<file path="src/rtl/wb_pkg.sv">
// wb_pkg: constants shared by the writeback stage and its load aligner.
//   WB_XLEN       default datapath width
//   F3_*          load funct3 encodings
//   WB_PC4..CSR   writeback source indices into the packed source bus
package wb_pkg;

  localparam int WB_XLEN = 32;

  localparam logic [2:0] F3_LB  = 3'b000;
  localparam logic [2:0] F3_LH  = 3'b001;
  localparam logic [2:0] F3_LW  = 3'b010;
  localparam logic [2:0] F3_LBU = 3'b100;
  localparam logic [2:0] F3_LHU = 3'b101;

  localparam int WB_PC4 = 0;
  localparam int WB_ALU = 1;
  localparam int WB_LD  = 2;
  localparam int WB_CSR = 3;

endpackage

</file>
<file path="src/rtl/wb_load_align.sv">
// wb_load_align: combinational load-data alignment and extension.
//   word     in  XLEN  raw load word from the LSU
//   funct3   in  3     load type (LB/LH/LW/LBU/LHU, others pass through)
//   addr_lo  in  2     byte offset of the load address
//   aligned  out XLEN  extracted, sign- or zero-extended value
// Misaligned half offsets are not trapped: only addr_lo[1] picks the half.
module wb_load_align
  import wb_pkg::*;
#(
  parameter int XLEN = WB_XLEN
) (
  input  logic [XLEN-1:0] word,
  input  logic [2:0]      funct3,
  input  logic [1:0]      addr_lo,
  output logic [XLEN-1:0] aligned
);

  logic [7:0]  byte_sel;
  logic [15:0] half_sel;

  always_comb begin
    case (addr_lo)
      2'd0:    byte_sel = word[7:0];
      2'd1:    byte_sel = word[15:8];
      2'd2:    byte_sel = word[23:16];
      default: byte_sel = word[31:24];
    endcase
  end

  assign half_sel = addr_lo[1] ? word[31:16] : word[15:0];

  always_comb begin
    aligned = word;
    case (funct3)
      F3_LB:   aligned = XLEN'($signed(byte_sel));
      F3_LBU:  aligned = XLEN'(byte_sel);
      F3_LH:   aligned = XLEN'($signed(half_sel));
      F3_LHU:  aligned = XLEN'(half_sel);
      F3_LW:   aligned = XLEN'($signed(word[31:0]));
      default: aligned = word;
    endcase
  end

endmodule

</file>
<file path="src/rtl/wb_stage.sv">
// wb_stage: registered writeback stage.
//   clk, rst        clock, synchronous active-high reset
//   in_valid        instruction presented this cycle
//   stall, flush    hold outputs / kill the entering instruction
//   src_data        NSRC packed sources, source i at [i*XLEN +: XLEN]
//   wb_sel          source select (out-of-range selects give 0)
//   ld_funct3       load type, ld_addr_lo byte offset (alignment build only)
//   rd_addr,rd_wren destination register and its write request
//   wb_valid, wb_data, wb_rd, wb_wren  registered outputs (1-cycle latency)
// Build option: define WB_LOAD_ALIGN_EN to align/extend the LD_IDX source
// here; otherwise it passes through raw and the LSU aligns upstream.
//
// Flow control: there is no ready. An instruction moves in on every edge
// where rst, flush and stall are all low; stall freezes all outputs,
// flush (even under stall) clears wb_valid/wb_wren but keeps wb_data/wb_rd.
// wb_data/wb_rd load even when in_valid is low, so consumers must qualify
// them with wb_valid/wb_wren.
module wb_stage
  import wb_pkg::*;
#(
  parameter int XLEN   = WB_XLEN,
  parameter int NSRC   = 4,
  parameter int LD_IDX = WB_LD,
  parameter int SELW   = $clog2(NSRC)
) (
  input  logic                 clk,
  input  logic                 rst,
  input  logic                 in_valid,
  input  logic                 stall,
  input  logic                 flush,
  input  logic [NSRC*XLEN-1:0] src_data,
  input  logic [SELW-1:0]      wb_sel,
  input  logic [2:0]           ld_funct3,
  input  logic [1:0]           ld_addr_lo,
  input  logic [4:0]           rd_addr,
  input  logic                 rd_wren,
  output logic                 wb_valid,
  output logic [XLEN-1:0]      wb_data,
  output logic [4:0]           wb_rd,
  output logic                 wb_wren
);

  logic [XLEN-1:0] ld_word;
  logic [XLEN-1:0] ld_result;
  logic [XLEN-1:0] result;

  assign ld_word = src_data[LD_IDX*XLEN +: XLEN];

`ifdef WB_LOAD_ALIGN_EN
  wb_load_align #(
    .XLEN(XLEN)
  ) u_align (
    .word   (ld_word),
    .funct3 (ld_funct3),
    .addr_lo(ld_addr_lo),
    .aligned(ld_result)
  );
`else
  // Load control is meaningless without the aligner; fold it into a sink.
  logic unused_ld_ctrl;
  assign unused_ld_ctrl = ^{ld_funct3, ld_addr_lo};
  assign ld_result      = ld_word;
`endif

  // Only indices below NSRC can match, so a select past the last source
  // (possible when NSRC is not a power of two) falls through to zero.
  always_comb begin
    result = '0;
    for (int i = 0; i < NSRC; i++) begin
      if (wb_sel == SELW'(i)) begin
        result = (i == LD_IDX) ? ld_result : src_data[i*XLEN +: XLEN];
      end
    end
  end

  always_ff @(posedge clk) begin
    if (rst) begin
      wb_valid <= 1'b0;
      wb_data  <= '0;
      wb_rd    <= 5'd0;
      wb_wren  <= 1'b0;
    end else if (flush) begin
      wb_valid <= 1'b0;
      wb_wren  <= 1'b0;
    end else if (!stall) begin
      wb_valid <= in_valid;
      wb_data  <= result;
      wb_rd    <= rd_addr;
      // x0 is hardwired to zero, so never request a write to it.
      wb_wren  <= in_valid & rd_wren & (rd_addr != 5'd0);
    end
  end

endmodule

</file>
<file path="config.mk">
export PLATFORM = ihp-sg13g2
export DESIGN_NAME = wb_stage
export DESIGN_NICKNAME = d
export VERILOG_FILES = /design/src/rtl/wb_pkg.sv /design/src/rtl/wb_load_align.sv /design/src/rtl/wb_stage.sv
export SDC_FILE = /design/constraint.sdc
export NUM_CORES = 1
export LEC_CHECK = 0
export BUFFER_PORTS_ARGS = -buffer_cell sg13g2_buf_4
export CAP_MARGIN = 20
export CORE_MARGIN = 18
export CORE_UTILIZATION = 50
export CTS_CLUSTER_SIZE = 7
export DETAILED_ROUTE_END_ITERATION = 16
export PLACE_DENSITY = 0.9
export SYNTH_ARGS = -nofsm -noshare
export SYNTH_HDL_FRONTEND = slang
export SYNTH_HIERARCHICAL = 1
export SYNTH_SLANG_ARGS = --single-unit
</file>
<file path="constraint.sdc">
create_clock -name clk -period 1.69 [get_ports clk]
set_input_delay 0.338 -clock clk [delete_from_list [all_inputs] [get_ports clk]]
set_output_delay 0.338 -clock clk [all_outputs]
set_load 0.03 [all_outputs]
</file>
==> qor.txt, run 1 <==
Run status -> completed
Final Routed Wirelength -> 14.60 mm
Flops & latches, synth -> 39
Cts hold-fix bufs -> 0
Initial drt markers -> 193
Hold crit path type -> input pin to flip-flop
Clock-pin slew of the registers on the worst-case setup and hold paths -> 0.04 ns
Worst Clk Skew -> 0 ns
Slew @ Worst Pin -> 0.3321 ns
Area grow syn2layout -> 62.81%
Register area -> 1911 µm²
Post-CTS setup buffers -> 0
Core Area -> 9718 µm²
CTS tree -> built
Final Hold Viols -> 0
CP max stage cell -> nor4_2
Clk buf depth -> 2
Worst vdd ir -> 0.004482 V
All-Layer GR Usage -> 10.87%
Mapped cell area -> 4922 µm²
Placed insts -> 517
Initial antenna violation count -> 0
CP Class -> input pin to flip-flop
Worst-path maximum fanout -> 8
Wire per inst -> 27.69 µm
R2r worst-path depth -> 2
First-pass GRT wire length -> 21.58 mm
Max stage delay on crit path -> 0.31 ns
Multi-input gate area -> 2743 µm²
Vias in the first global route -> 3022
Register area share after synthesis -> 38.81%
Initial core utilization -> 50.65%
DRC viols -> 0
Final period utilization -> 63.13%
Total power per unit cell area -> 282.0 nW/µm²
Chip height -> 135.2 µm
Slew HR -> 86.75%
Grt total ovfl -> 0
DRT Pass-1 Iters -> 4
Crit path time final -> 1.067 ns
Final non-filler cell total -> 527
Slew Viols, Final -> 0
Reg2Reg Capture Point -> wb_data[18]
Nets -> 674
Vias -> 2785
Worst setup path start -> wb_sel[1]
IO Count -> 185
Die Span X -> 135.2 µm
CP required -> 1.80 ns
Fin area -> 8014 µm²
CTS Sinks -> 39
Post-Place Worst Slack -> 0.4018 ns
Crit end category -> flip-flop
Average cell area after synthesis -> 17.27 µm²
Total inserted antenna cells -> 0
Total CTS buffers -> 9
I/O Buffers -> 179
Tapcells -> 0
Max-fanout violation count -> 0
Post_cts resized -> 0
Clk Latency, worst-skew pair -> 0.22 ns
CTS Root Cell -> buf_4
Site row count -> 26
Crit path DAT -> 1.17 ns
Max-cap violations -> 0
CTS H-tree lvls -> 3
Startpoint types -> input pin
PnR Total Power -> 2.260 mW
Post-DP HPWL -> 12.79 mm
Antenna Violating Nets Remaining -> 0
Die footprint -> 18280 µm²
Largest net degree at the start of global routing -> 9
Routability cong. -> 0.5832
YS warnings -> 3
Sum Neg Setup Slack -> 0 ns
Reg2reg setup slack -> 1.20 ns
CP cell instances -> buf_4 > nor4_2 > buf_1 > nand2_2 > nand3_1
RSZ-0062 raised after global routing -> false
Avg Vias per Cell -> 5.285
Worst setup margin -> 0.6231 ns
Proportion of layout cells with a drive suffix above 1 -> 43.64%
Peak Freq -> 0.9373 GHz
Leak -> 180.0 nW
Synthesized instance count -> 285
Fillers -> 396
FF-to-FF Start -> wb_data[18]
Final setup viols -> 0
Worst Setup EP -> wb_data[26]
Post-Place Cell Area -> 7878 µm²
Yosys cell types -> 18
-- stage by stage --
| stage | util, % | hold slack [ns] |
|---|---|---|
| after floorplan | - | 0.3542 |
| after global placement | 81.07 | 0.2842 |
| after detailed placement | 81.07 | 0.2842 |
| after CTS | 82.47 | 0.2774 |
| after global routing | 82.47 | 0.2598 |
| final | 82.47 | 0.2866 |
-- cells in the final DEF (no fill, tap or decap) --
| master | instances |
|---|---|
| tiehi | 39 |
| nand3b_1 | 32 |
| nor2_1 | 2 |
| buf_8 | 2 |
| inv_1 | 1 |
| buf_1 | 30 |
| dfrbpq_1 | 39 |
| nor3_2 | 1 |
| nor4_1 | 1 |
| o21ai_1 | 1 |
| buf_4 | 189 |
| nor2b_1 | 3 |
| buf_2 | 7 |
| or2_1 | 1 |
| a21oi_1 | 6 |
| nor4_2 | 1 |
| nand2_1 | 12 |
| nand3_1 | 66 |
| mux2_1 | 64 |
| nand2_2 | 30 |
-- sequential cells by signal, summed over array words and instances (netlist names) --
signal,cells
wb_data,32
wb_rd,5
wb_valid,1
wb_wren,1
-- worst min path at each step --
stage / depth (start not counted) / slack [ns] / end / from
3_3_place_gp: 2 / 0.28 / wb_wren / wb_wren
6_report: 3 / 0.29 / wb_rd[4] / rd_addr[4]
2_1_floorplan: 2 / 0.35 / wb_wren / wb_wren
3_5_place_dp: 2 / 0.28 / wb_wren / wb_wren
5_1_grt: 3 / 0.26 / wb_rd[4] / rd_addr[4]
4_1_cts: 3 / 0.28 / wb_wren / rd_wren
-- logic make-up (layout without fill, tap and decap cells) --
kind of cell	after synthesis	in the layout	share of synthesized area (%)
other	1	39	0.1474
and+or+nand+nor	149	149	30.85
AOI/OAI and AO/OA	7	7	1.290
muxes	64	64	23.59
DFF	39	39	38.81
buffers and inverters	25	229	5.308
-- Yosys cell counts --
library cell,instances,area [µm²]
nand3_1,66,598.8
mux2_1,64,1161
dfrbpq_1,39,1911
nand3b_1,32,406.4
nand2_2,30,326.6
buf_1,13,94.35
nand2_1,12,87.09
buf_2,8,72.58
a21oi_1,6,54.43
buf_8,4,94.35
nor2b_1,3,27.22
nor2_1,2,14.52
nor3_2,1,16.33
nor4_1,1,10.89
nor4_2,1,21.77
o21ai_1,1,9.072
or2_1,1,9.072
tiehi,1,7.258
-- report_power, final --
part / internal [mW] / switching [mW]
clock: 0.197 / 0.206
combinational: 0.320 / 0.207
sequential: 1.31 / 0.0187
total: 1.83 / 0.432
-- worst max-delay path: cells and delay by family --
| family | cells | cell delay, ns |
|---|---|---|
| buffers and inverters | 2 | 0.39 |
| and+or+nand+nor | 3 | 0.44 |
-- routing by layer --
metal	global-route usage (%)	part of all wire [%]	vias up	routed length, µm
Metal4	0.1042	1.9	0	278
Metal1	-	-	1494	-
Metal2	27.27	53	1238	7719
Metal3	17.26	45	53	6597
Metal5	0	0	-	0
-- area by class of cell --
cell class	instances	area share [%]
clock inverter	1	0.06792
multi-input combinational	220	34.23
clock buffer	9	1.630
timing repair buffer	219	36.70
sequential	39	23.84
tie	39	3.532
No activity file was read; power rests on OpenSTA's default activity.
==> inputs of run 2 (changes only) <==
Settings changed: CORE_UTILIZATION 50 to 46, PLACE_DENSITY 0.9 to 0.83.
Clock period 1.69 ns to 1 ns, I/O delays scaled along.
==> run 2 against run 1 <==
  * Final cell count is 0.38% lower
  * Utilization is 5.1 points lower
  * Non-clock buffer count is 2 lower
  * Setup slack worse by 0.39 ns
  * Largest power group unchanged
  * Sequential power is 69% higher
  * Power is 70% higher
  * Wire length is 0.75% lower
  * Via count is 1.7% lower
  * Clock-buffer cell count stayed put
==> qor.txt, run 2 (synthesis results as in run 1) <==
GRT Metal4 Usage -> 0% (was 0.1042%)
Fillers -> 444 (was 396)
DRT Pass-1 Iters -> 4 (unchanged)
Busiest layer in global routing -> Metal2 (unchanged)
Die footprint -> 19440 µm² (was 18280 µm²)
CP Class -> input pin to flip-flop (unchanged)
Wl on Metal2 -> 7.583 mm (was 7.719 mm)
Final setup viols -> 0 (unchanged)
Proportion of layout cells with a drive suffix above 1 -> 45.33% (was 43.64%)
Worst vdd ir -> 0.006465 V (was 0.004482 V)
Grt Metal3 use -> 16.74% (was 17.26%)
Clk buf depth -> 2 (unchanged)
Top Family by Delay on Critical Path -> buffers and inverters (was simple AND/OR/NAND/NOR gates)
Total CTS buffers -> 9 (unchanged)
Final Hold Viols -> 0 (unchanged)
Crit end category -> flip-flop (unchanged)
Antenna Violating Nets Remaining -> 0 (unchanged)
Slew Viols, Final -> 0 (unchanged)
Max-cap violations -> 0 (unchanged)
First-pass GRT wire length -> 21.65 mm (was 21.58 mm)
Switching share of power -> 19.22% (was 19.13%)
Commonest non-fill, non-tap cell in the layout -> buf_4 (unchanged)
Initial core utilization -> 46.74% (was 50.65%)
RSZ-0062 raised after global routing -> false (unchanged)
Grt total ovfl -> 0 (unchanged)
Worst Path Buf+Inv -> 2 (unchanged)
Metal3 wire length -> 6.785 mm (was 6.597 mm)
Crit path DAT -> 0.87 ns (was 1.17 ns)
DRC viols -> 0 (unchanged)
Regs by FF count -> wb_data: 32 flops, wb_rd: 5 flops (unchanged)
Site row count -> 27 (was 26)
WHS -> 0.1356 ns (was 0.2866 ns)
Post-DP HPWL -> 12.59 mm (was 12.79 mm)
Clock power frac -> 18.1% (was 17.8%)
Worst Clk Skew -> 0 ns (unchanged)
Clk Latency, worst-skew pair -> 0.23 ns (was 0.22 ns)
Largest net degree at the start of global routing -> 9 (unchanged)
CP max stage cell -> buf_1 (was nor4_2)
Hold crit path type -> input pin to flip-flop (unchanged)
Total inserted antenna cells -> 0 (unchanged)
Fin area -> 8154 µm² (was 8014 µm²)
Worst setup margin -> 0.2354 ns (was 0.6231 ns)
Max reg flops -> 32 (unchanged)
Slew HR -> 91.74% (was 86.75%)
Clock-pin slew of the registers on the worst-case setup and hold paths -> 0.04 ns (about the same)
CTS tree -> built (unchanged)
Run status -> completed (unchanged)
Internal Power -> 3.110 mW (was 1.827 mW)
Post_cts resized -> 0 (unchanged)
CTS Sinks -> 39 (unchanged)
Slew @ Worst Pin -> 0.2072 ns (was 0.3321 ns)
CP required -> 1.11 ns (was 1.80 ns)
Post-Place Worst Slack -> -0.005057 ns (was 0.4018 ns)
Routability cong. -> 0.5976 (was 0.5832)
Avg Vias per Cell -> 5.213 (was 5.285)
I/O Buffers -> 179 (unchanged)
Wire per inst -> 27.59 µm (was 27.69 µm)
Metal2 Usage GRT -> 25.17% (was 27.27%)
Sequential fraction of design power -> 58.3% (was 58.8%)
Max-fanout violation count -> 0 (unchanged)
Post-CTS setup buffers -> 0 (unchanged)
Worst path most repeated cell -> nand3_1
Tapcells -> 0 (unchanged)
Final Routed Wirelength -> 14.49 mm (was 14.60 mm)
Vias in the first global route -> 3040 (was 3022)
Worst-path maximum fanout -> 8 (unchanged)
Leak -> 230.0 nW (was 180.0 nW)
Psw -> 0.7399 mW (was 0.4323 mW)
Reg with most FFs -> wb_data (unchanged)
Initial drt markers -> 133 (was 193)
Commonest cells after routing, fill and taps aside -> buf_4 (188), nand3_1 (66), mux2_1 (64), dfrbpq_1 (39), tiehi (39) (was buf_4 (189), nand3_1 (66), mux2_1 (64), dfrbpq_1 (39), tiehi (39))
All-Layer GR Usage -> 10.23% (was 10.87%)
Register area -> 1911 µm² (unchanged)
Core Area -> 10530 µm² (was 9718 µm²)
Nets -> 672 (was 674)
Final period utilization -> 76.46%
PnR Total Power -> 3.850 mW (was 2.260 mW)
Area grow syn2layout -> 65.65% (was 62.81%)
Vias -> 2737 (was 2785)
Post-Place Cell Area -> 8018 µm² (was 7878 µm²)
Die Span X -> 139.4 µm (was 135.2 µm)
IO Count -> 185 (unchanged)
CTS H-tree lvls -> 3 (unchanged)
Max stage delay on crit path -> 0.21 ns (was 0.31 ns)
CTS Root Cell -> buf_4 (unchanged)
Crit path time final -> 0.7646 ns
Fin util -> 77.42% (was 82.47%)
CP cell instances -> buf_4 > buf_1 > mux2_1 > nand3_1 > nand3_1 (was buf_4 > nor4_2 > buf_1 > nand2_2 > nand3_1)
Cts hold-fix bufs -> 0 (unchanged)
Peak Freq -> 1.308 GHz
Combinational power share -> 23.6% (was 23.3%)
Chip height -> 139.4 µm (was 135.2 µm)
Startpoint types -> input pin (unchanged)
Multi-input gate area -> 2743 µm² (unchanged)
Metal4 WL post-DR -> 115 µm (was 278 µm)
Total power per unit cell area -> 472.2 nW/µm² (was 282.0 nW/µm²)
Initial antenna violation count -> 0 (unchanged)
-- run 2: cell count changes in the layout (fill, tap and decap cells not counted), sizes merged --
cell  delta
buf      -2
-- run 2: power by group through the flow --
stage / registers (mW) / logic, mW / clock network, mW
after global placement: 2.27 / 0.893 / 0
after detailed placement: 2.27 / 0.907 / 0
final: 2.25 / 0.909 / 0.696
after floorplan: 2.34 / 0.328 / 0
after CTS: 2.25 / 0.909 / 0.719
after global routing: 2.25 / 0.966 / 0.789
-- run 2: path summary, 6_finish.rpt --
| check | start | to | slack [ns] | cells after the start |
|---|---|---|---|---|
| setup / recovery | wb_sel[0] | wb_data[13] | 0.24 | 5 |
| hold / removal | rd_wren | wb_wren | 0.14 | 3 |
| setup reg to reg | wb_data[29] | wb_data[29] | 0.50 | 2 |
| hold reg to reg | wb_wren | wb_wren | 0.29 | 2 |
-- run 2: layout make-up --
class	instances	area share, %
Clock buffer	9	1.602
Clock inverter	1	0.06676
Multi-Input combinational cell	220	33.64
Sequential cell	39	23.43
Tie cell	39	3.471
Timing Repair Buffer	217	37.78
-- run 2: routing by layer --
layer	vias to the layer above	share of wire, %
Metal5	-	0
Metal1	1494	-
Metal2	1217	52
Metal4	0	0.79
Metal3	26	47
-- run 2: through the flow --
step	setup TNS, ns	instances
after detailed placement	-0.009982	515
after global routing	0	525
after CTS	0	525
final	0	525
after global placement	0	515
after floorplan	0	323
-- run 2: worst min-delay path, stage by stage --
cell and delay (ns):
buf_4 0.06, nand3_1 0.03, o21ai_1 0.05
==> inputs of run 3 (changes only) <==
Settings changed: ABC_AREA set to 1.
Clock period 1 ns to 0.8 ns, I/O delays scaled along.
==> run 3 against run 2 <==
  * Hold slack lost 0.041 ns
  * Wire length grew 9.9%
  * Utilization up 1.9 points
==> qor.txt, run 3 <==
Post-Place Worst Slack -> -0.1357 ns (was -0.005057 ns)
Top Family by Delay on Critical Path -> flip-flops (was buffers and inverters)
Combinational family with the most area after synthesis -> simple AND/OR/NAND/NOR gates (unchanged)
Cts hold-fix bufs -> 0 (unchanged)
Vias -> 3314 (was 2737)
Area grow syn2layout -> 68.51% (was 65.65%)
Wire per inst -> 24.75 µm (was 27.59 µm)
Total CTS buffers -> 9 (unchanged)
Commonest cells after routing, fill and taps aside -> buf_4 (194), nand3_1 (88), nand2_1 (55), nor2b_1 (41) (was buf_4 (188), nand3_1 (66), mux2_1 (64), dfrbpq_1 (39), tiehi (39))
Flops & latches, synth -> 39 (unchanged)
Peak Freq -> 1.388 GHz
Commonest non-fill, non-tap cell in the layout -> buf_4 (unchanged)
Stages on the worst setup path -> 1 (was 5)
Post-synthesis xor/xnor area fraction -> 0% (unchanged)
All-Layer GR Usage -> 11.23% (was 10.23%)
Max-fanout violation count -> 0 (unchanged)
Max-cap violations -> 0 (unchanged)
Psw -> 1.036 mW (was 0.7399 mW)
IO Count -> 185 (unchanged)
Total inserted antenna cells -> 0 (unchanged)
Slew HR -> 94.08% (was 91.74%)
PnR Total Power -> 4.933 mW (was 3.850 mW)
Metal3 wire length -> 7.263 mm (was 6.785 mm)
Sum Neg Setup Slack -> 0 ns (unchanged)
Area share of the largest cell type after synthesis -> 38.56% (was 38.81%)
Post-DP HPWL -> 13.76 mm (was 12.59 mm)
Clk Latency, worst-skew pair -> 0.23 ns (about the same)
Combinational power share -> 25.1% (was 23.6%)
Grt total ovfl -> 0 (unchanged)
Simple-gate share of the synthesized area -> 38.59% (was 30.85%)
Slew @ Worst Pin -> 0.1485 ns (was 0.2072 ns)
Final Hold Viols -> 0 (unchanged)
Run status -> completed (unchanged)
Placed insts -> 633 (was 515)
CTS Sinks -> 39 (unchanged)
Average cell area after synthesis -> 12.94 µm² (was 17.27 µm²)
Crit end category -> output pin (was flip-flop)
Final non-filler cell total -> 643 (was 525)
Final Routed Wirelength -> 15.92 mm (was 14.49 mm)
Leak -> 211.9 nW (was 230.0 nW)
Fin util -> 79.28% (was 77.42%)
Post-Place Cell Area -> 8214 µm² (was 8018 µm²)
CTS Root Cell -> buf_4 (unchanged)
Clock power frac -> 17.7% (was 18.1%)
Yosys cell types -> 20 (was 18)
Tapcells -> 0 (unchanged)
Metal4 WL post-DR -> 488 µm (was 115 µm)
I/O Buffers -> 179 (unchanged)
YS warnings -> 3 (unchanged)
CTS tree -> built (unchanged)
Initial antenna violation count -> 0 (unchanged)
Top cells by count, synth -> nand3_1 (88), nand2_1 (55), nor2b_1 (41) (was nand3_1 (66), mux2_1 (64), dfrbpq_1 (39))
Most common cell in the netlist -> nand3_1 (unchanged)
Post-CTS setup buffers -> 0 (unchanged)
Switching share of power -> 21.00% (was 19.22%)
WHS -> 0.09476 ns (was 0.1356 ns)
Wl on Metal2 -> 8.165 mm (was 7.583 mm)
Initial drt markers -> 222 (was 133)
Complex-gate fraction of the synthesized area -> 12.63% (was 1.290%)
Main flop type after synthesis -> dfrbpq_1 (unchanged)
Fillers -> 482 (was 444)
Multi-input gate area -> 2538 µm² (was 2743 µm²)
Worst setup margin -> 0.07933 ns (was 0.2354 ns)
Chip height -> 139.8 µm (was 139.4 µm)
Post_cts resized -> 0 (unchanged)
Crit path time final -> 0.7207 ns
Clk buf depth -> 2 (unchanged)
Clock-pin slew of the registers on the worst-case setup and hold paths -> 0.04 ns (about the same)
CP Class -> flip-flop to output pin (was input pin to flip-flop)
RSZ-0062 raised after global routing -> false (unchanged)
Vias in the first global route -> 3460 (was 3040)
Die Span X -> 139.8 µm (was 139.4 µm)
DRC viols -> 0 (unchanged)
Synthesized instance count -> 383 (was 285)
Worst-path maximum fanout -> 2 (was 8)
Startpoint types -> flip-flop (was input pin)
Antenna Violating Nets Remaining -> 0 (unchanged)
Total power per unit cell area -> 590.8 nW/µm² (was 472.2 nW/µm²)
Worst Clk Skew -> 0 ns (unchanged)
Regs by FF count -> wb_data: 32 flops, wb_rd: 5 flops (unchanged)
Mux contribution to synthesized area -> 0% (was 23.59%)
Max stage delay on crit path -> 0.21 ns (about the same)
First-pass GRT wire length -> 23.90 mm (was 21.65 mm)
Max reg flops -> 32 (unchanged)
Internal Power -> 3.897 mW (was 3.110 mW)
Proportion of layout cells with a drive suffix above 1 -> 36.86% (was 45.33%)
Routability cong. -> 0.6042 (was 0.5976)
Synth area leader -> dfrbpq_1 (unchanged)
DRT Pass-1 Iters -> 4 (unchanged)
Fin area -> 8350 µm² (was 8154 µm²)
Worst Path Buf+Inv -> 1 (was 2)
Sequential fraction of design power -> 57.2% (was 58.3%)
CP max stage cell -> dfrbpq_1 (was buf_1)
Final period utilization -> 90.08%
Site row count -> 27 (unchanged)
Slew Viols, Final -> 0 (unchanged)
Hold path cells -> 3 (unchanged)
Crit path DAT -> 0.56 ns (was 0.87 ns)
Register area -> 1911 µm² (unchanged)
Worst vdd ir -> 0.01192 V (was 0.006465 V)
Nets -> 790 (was 672)
Core Area -> 10530 µm² (unchanged)
Largest net degree at the start of global routing -> 9 (unchanged)
Reg with most FFs -> wb_data (unchanged)
CP cell instances -> buf_4 (was buf_4 > buf_1 > mux2_1 > nand3_1 > nand3_1)
R2r worst-path depth -> 3 (was 2)
Mapped cell area -> 4955 µm² (was 4922 µm²)
Top post-synthesis cells by area -> dfrbpq_1 (39%), nand3_1 (16%), nand2_1 (8.1%) (was dfrbpq_1 (39%), mux2_1 (24%), nand3_1 (12%))
Avg Vias per Cell -> 5.154 (was 5.213)
Final setup viols -> 0 (unchanged)
CP required -> 0.64 ns (was 1.11 ns)
Register area share after synthesis -> 38.56% (was 38.81%)
Initial core utilization -> 47.05% (was 46.74%)
Hold crit path type -> input pin to flip-flop (unchanged)
Die footprint -> 19540 µm² (was 19440 µm²)
CTS H-tree lvls -> 3 (unchanged)
-- run 3: changes by cell type in the layout (fill, tap and decap cells not counted), moves of 18 or more --
cell	before	now
a21oi_1	6	33
inv_1	1	19
mux2_1	64	0
nand2_1	12	55
nand2_2	30	0
nand3_1	66	88
nand3b_1	32	0
nor2_1	2	25
nor2b_1	3	41
o21ai_1	1	28
-- run 3: final timing paths --
kind / from / to / slack, ns
max: wb_rd[4] / wb_rd[4] / 0.08
min: rd_addr[2] / wb_rd[2] / 0.09
max reg2reg: wb_data[23] / wb_data[23] / 0.22
min reg2reg: wb_wren / wb_wren / 0.31
-- run 3: cell families (layout without fill, tap and decap cells) --
family	count (synthesis)	count (layout)
compound gates	66	66
buf+inv	51	273
flops	39	39
other cells	1	39
simple gates	226	226
-- run 3: worst register-to-register path, stage by stage, from the launching register on --
cell and delay [ns]:
dfrbpq_1 0.20, inv_1 0.04, a21oi_1 0.09, nor2b_1 0.13
-- run 3: per-layer routing --
layer / share of wire [%] / vias up / global-route usage, %
Metal5: 0 / - / 0
Metal4: 3.1 / 0 / 0.1681
Metal3: 46 / 77 / 18.20
Metal2: 51 / 1443 / 27.71
Metal1: - / 1794 / -
-- run 3: area by class of cell --
cell class	instances	share of cell area (%)
Tie cell	39	3.390
Timing Repair Buffer	242	40.22
Inverter	21	1.478
Clock buffer	9	1.565
Sequential cell	39	22.88
Clock inverter	1	0.06519
Multi-Input combinational cell	292	30.40
-- run 3: power by group through the flow --
stage	registers, mW	clock network, mW	logic [mW]
detailed placement	2.85	0	1.23
CTS	2.82	0.892	1.24
global placement	2.85	0	1.20
finish	2.82	0.872	1.24
global route	2.83	0.980	1.33
floorplan	2.96	0	0.414
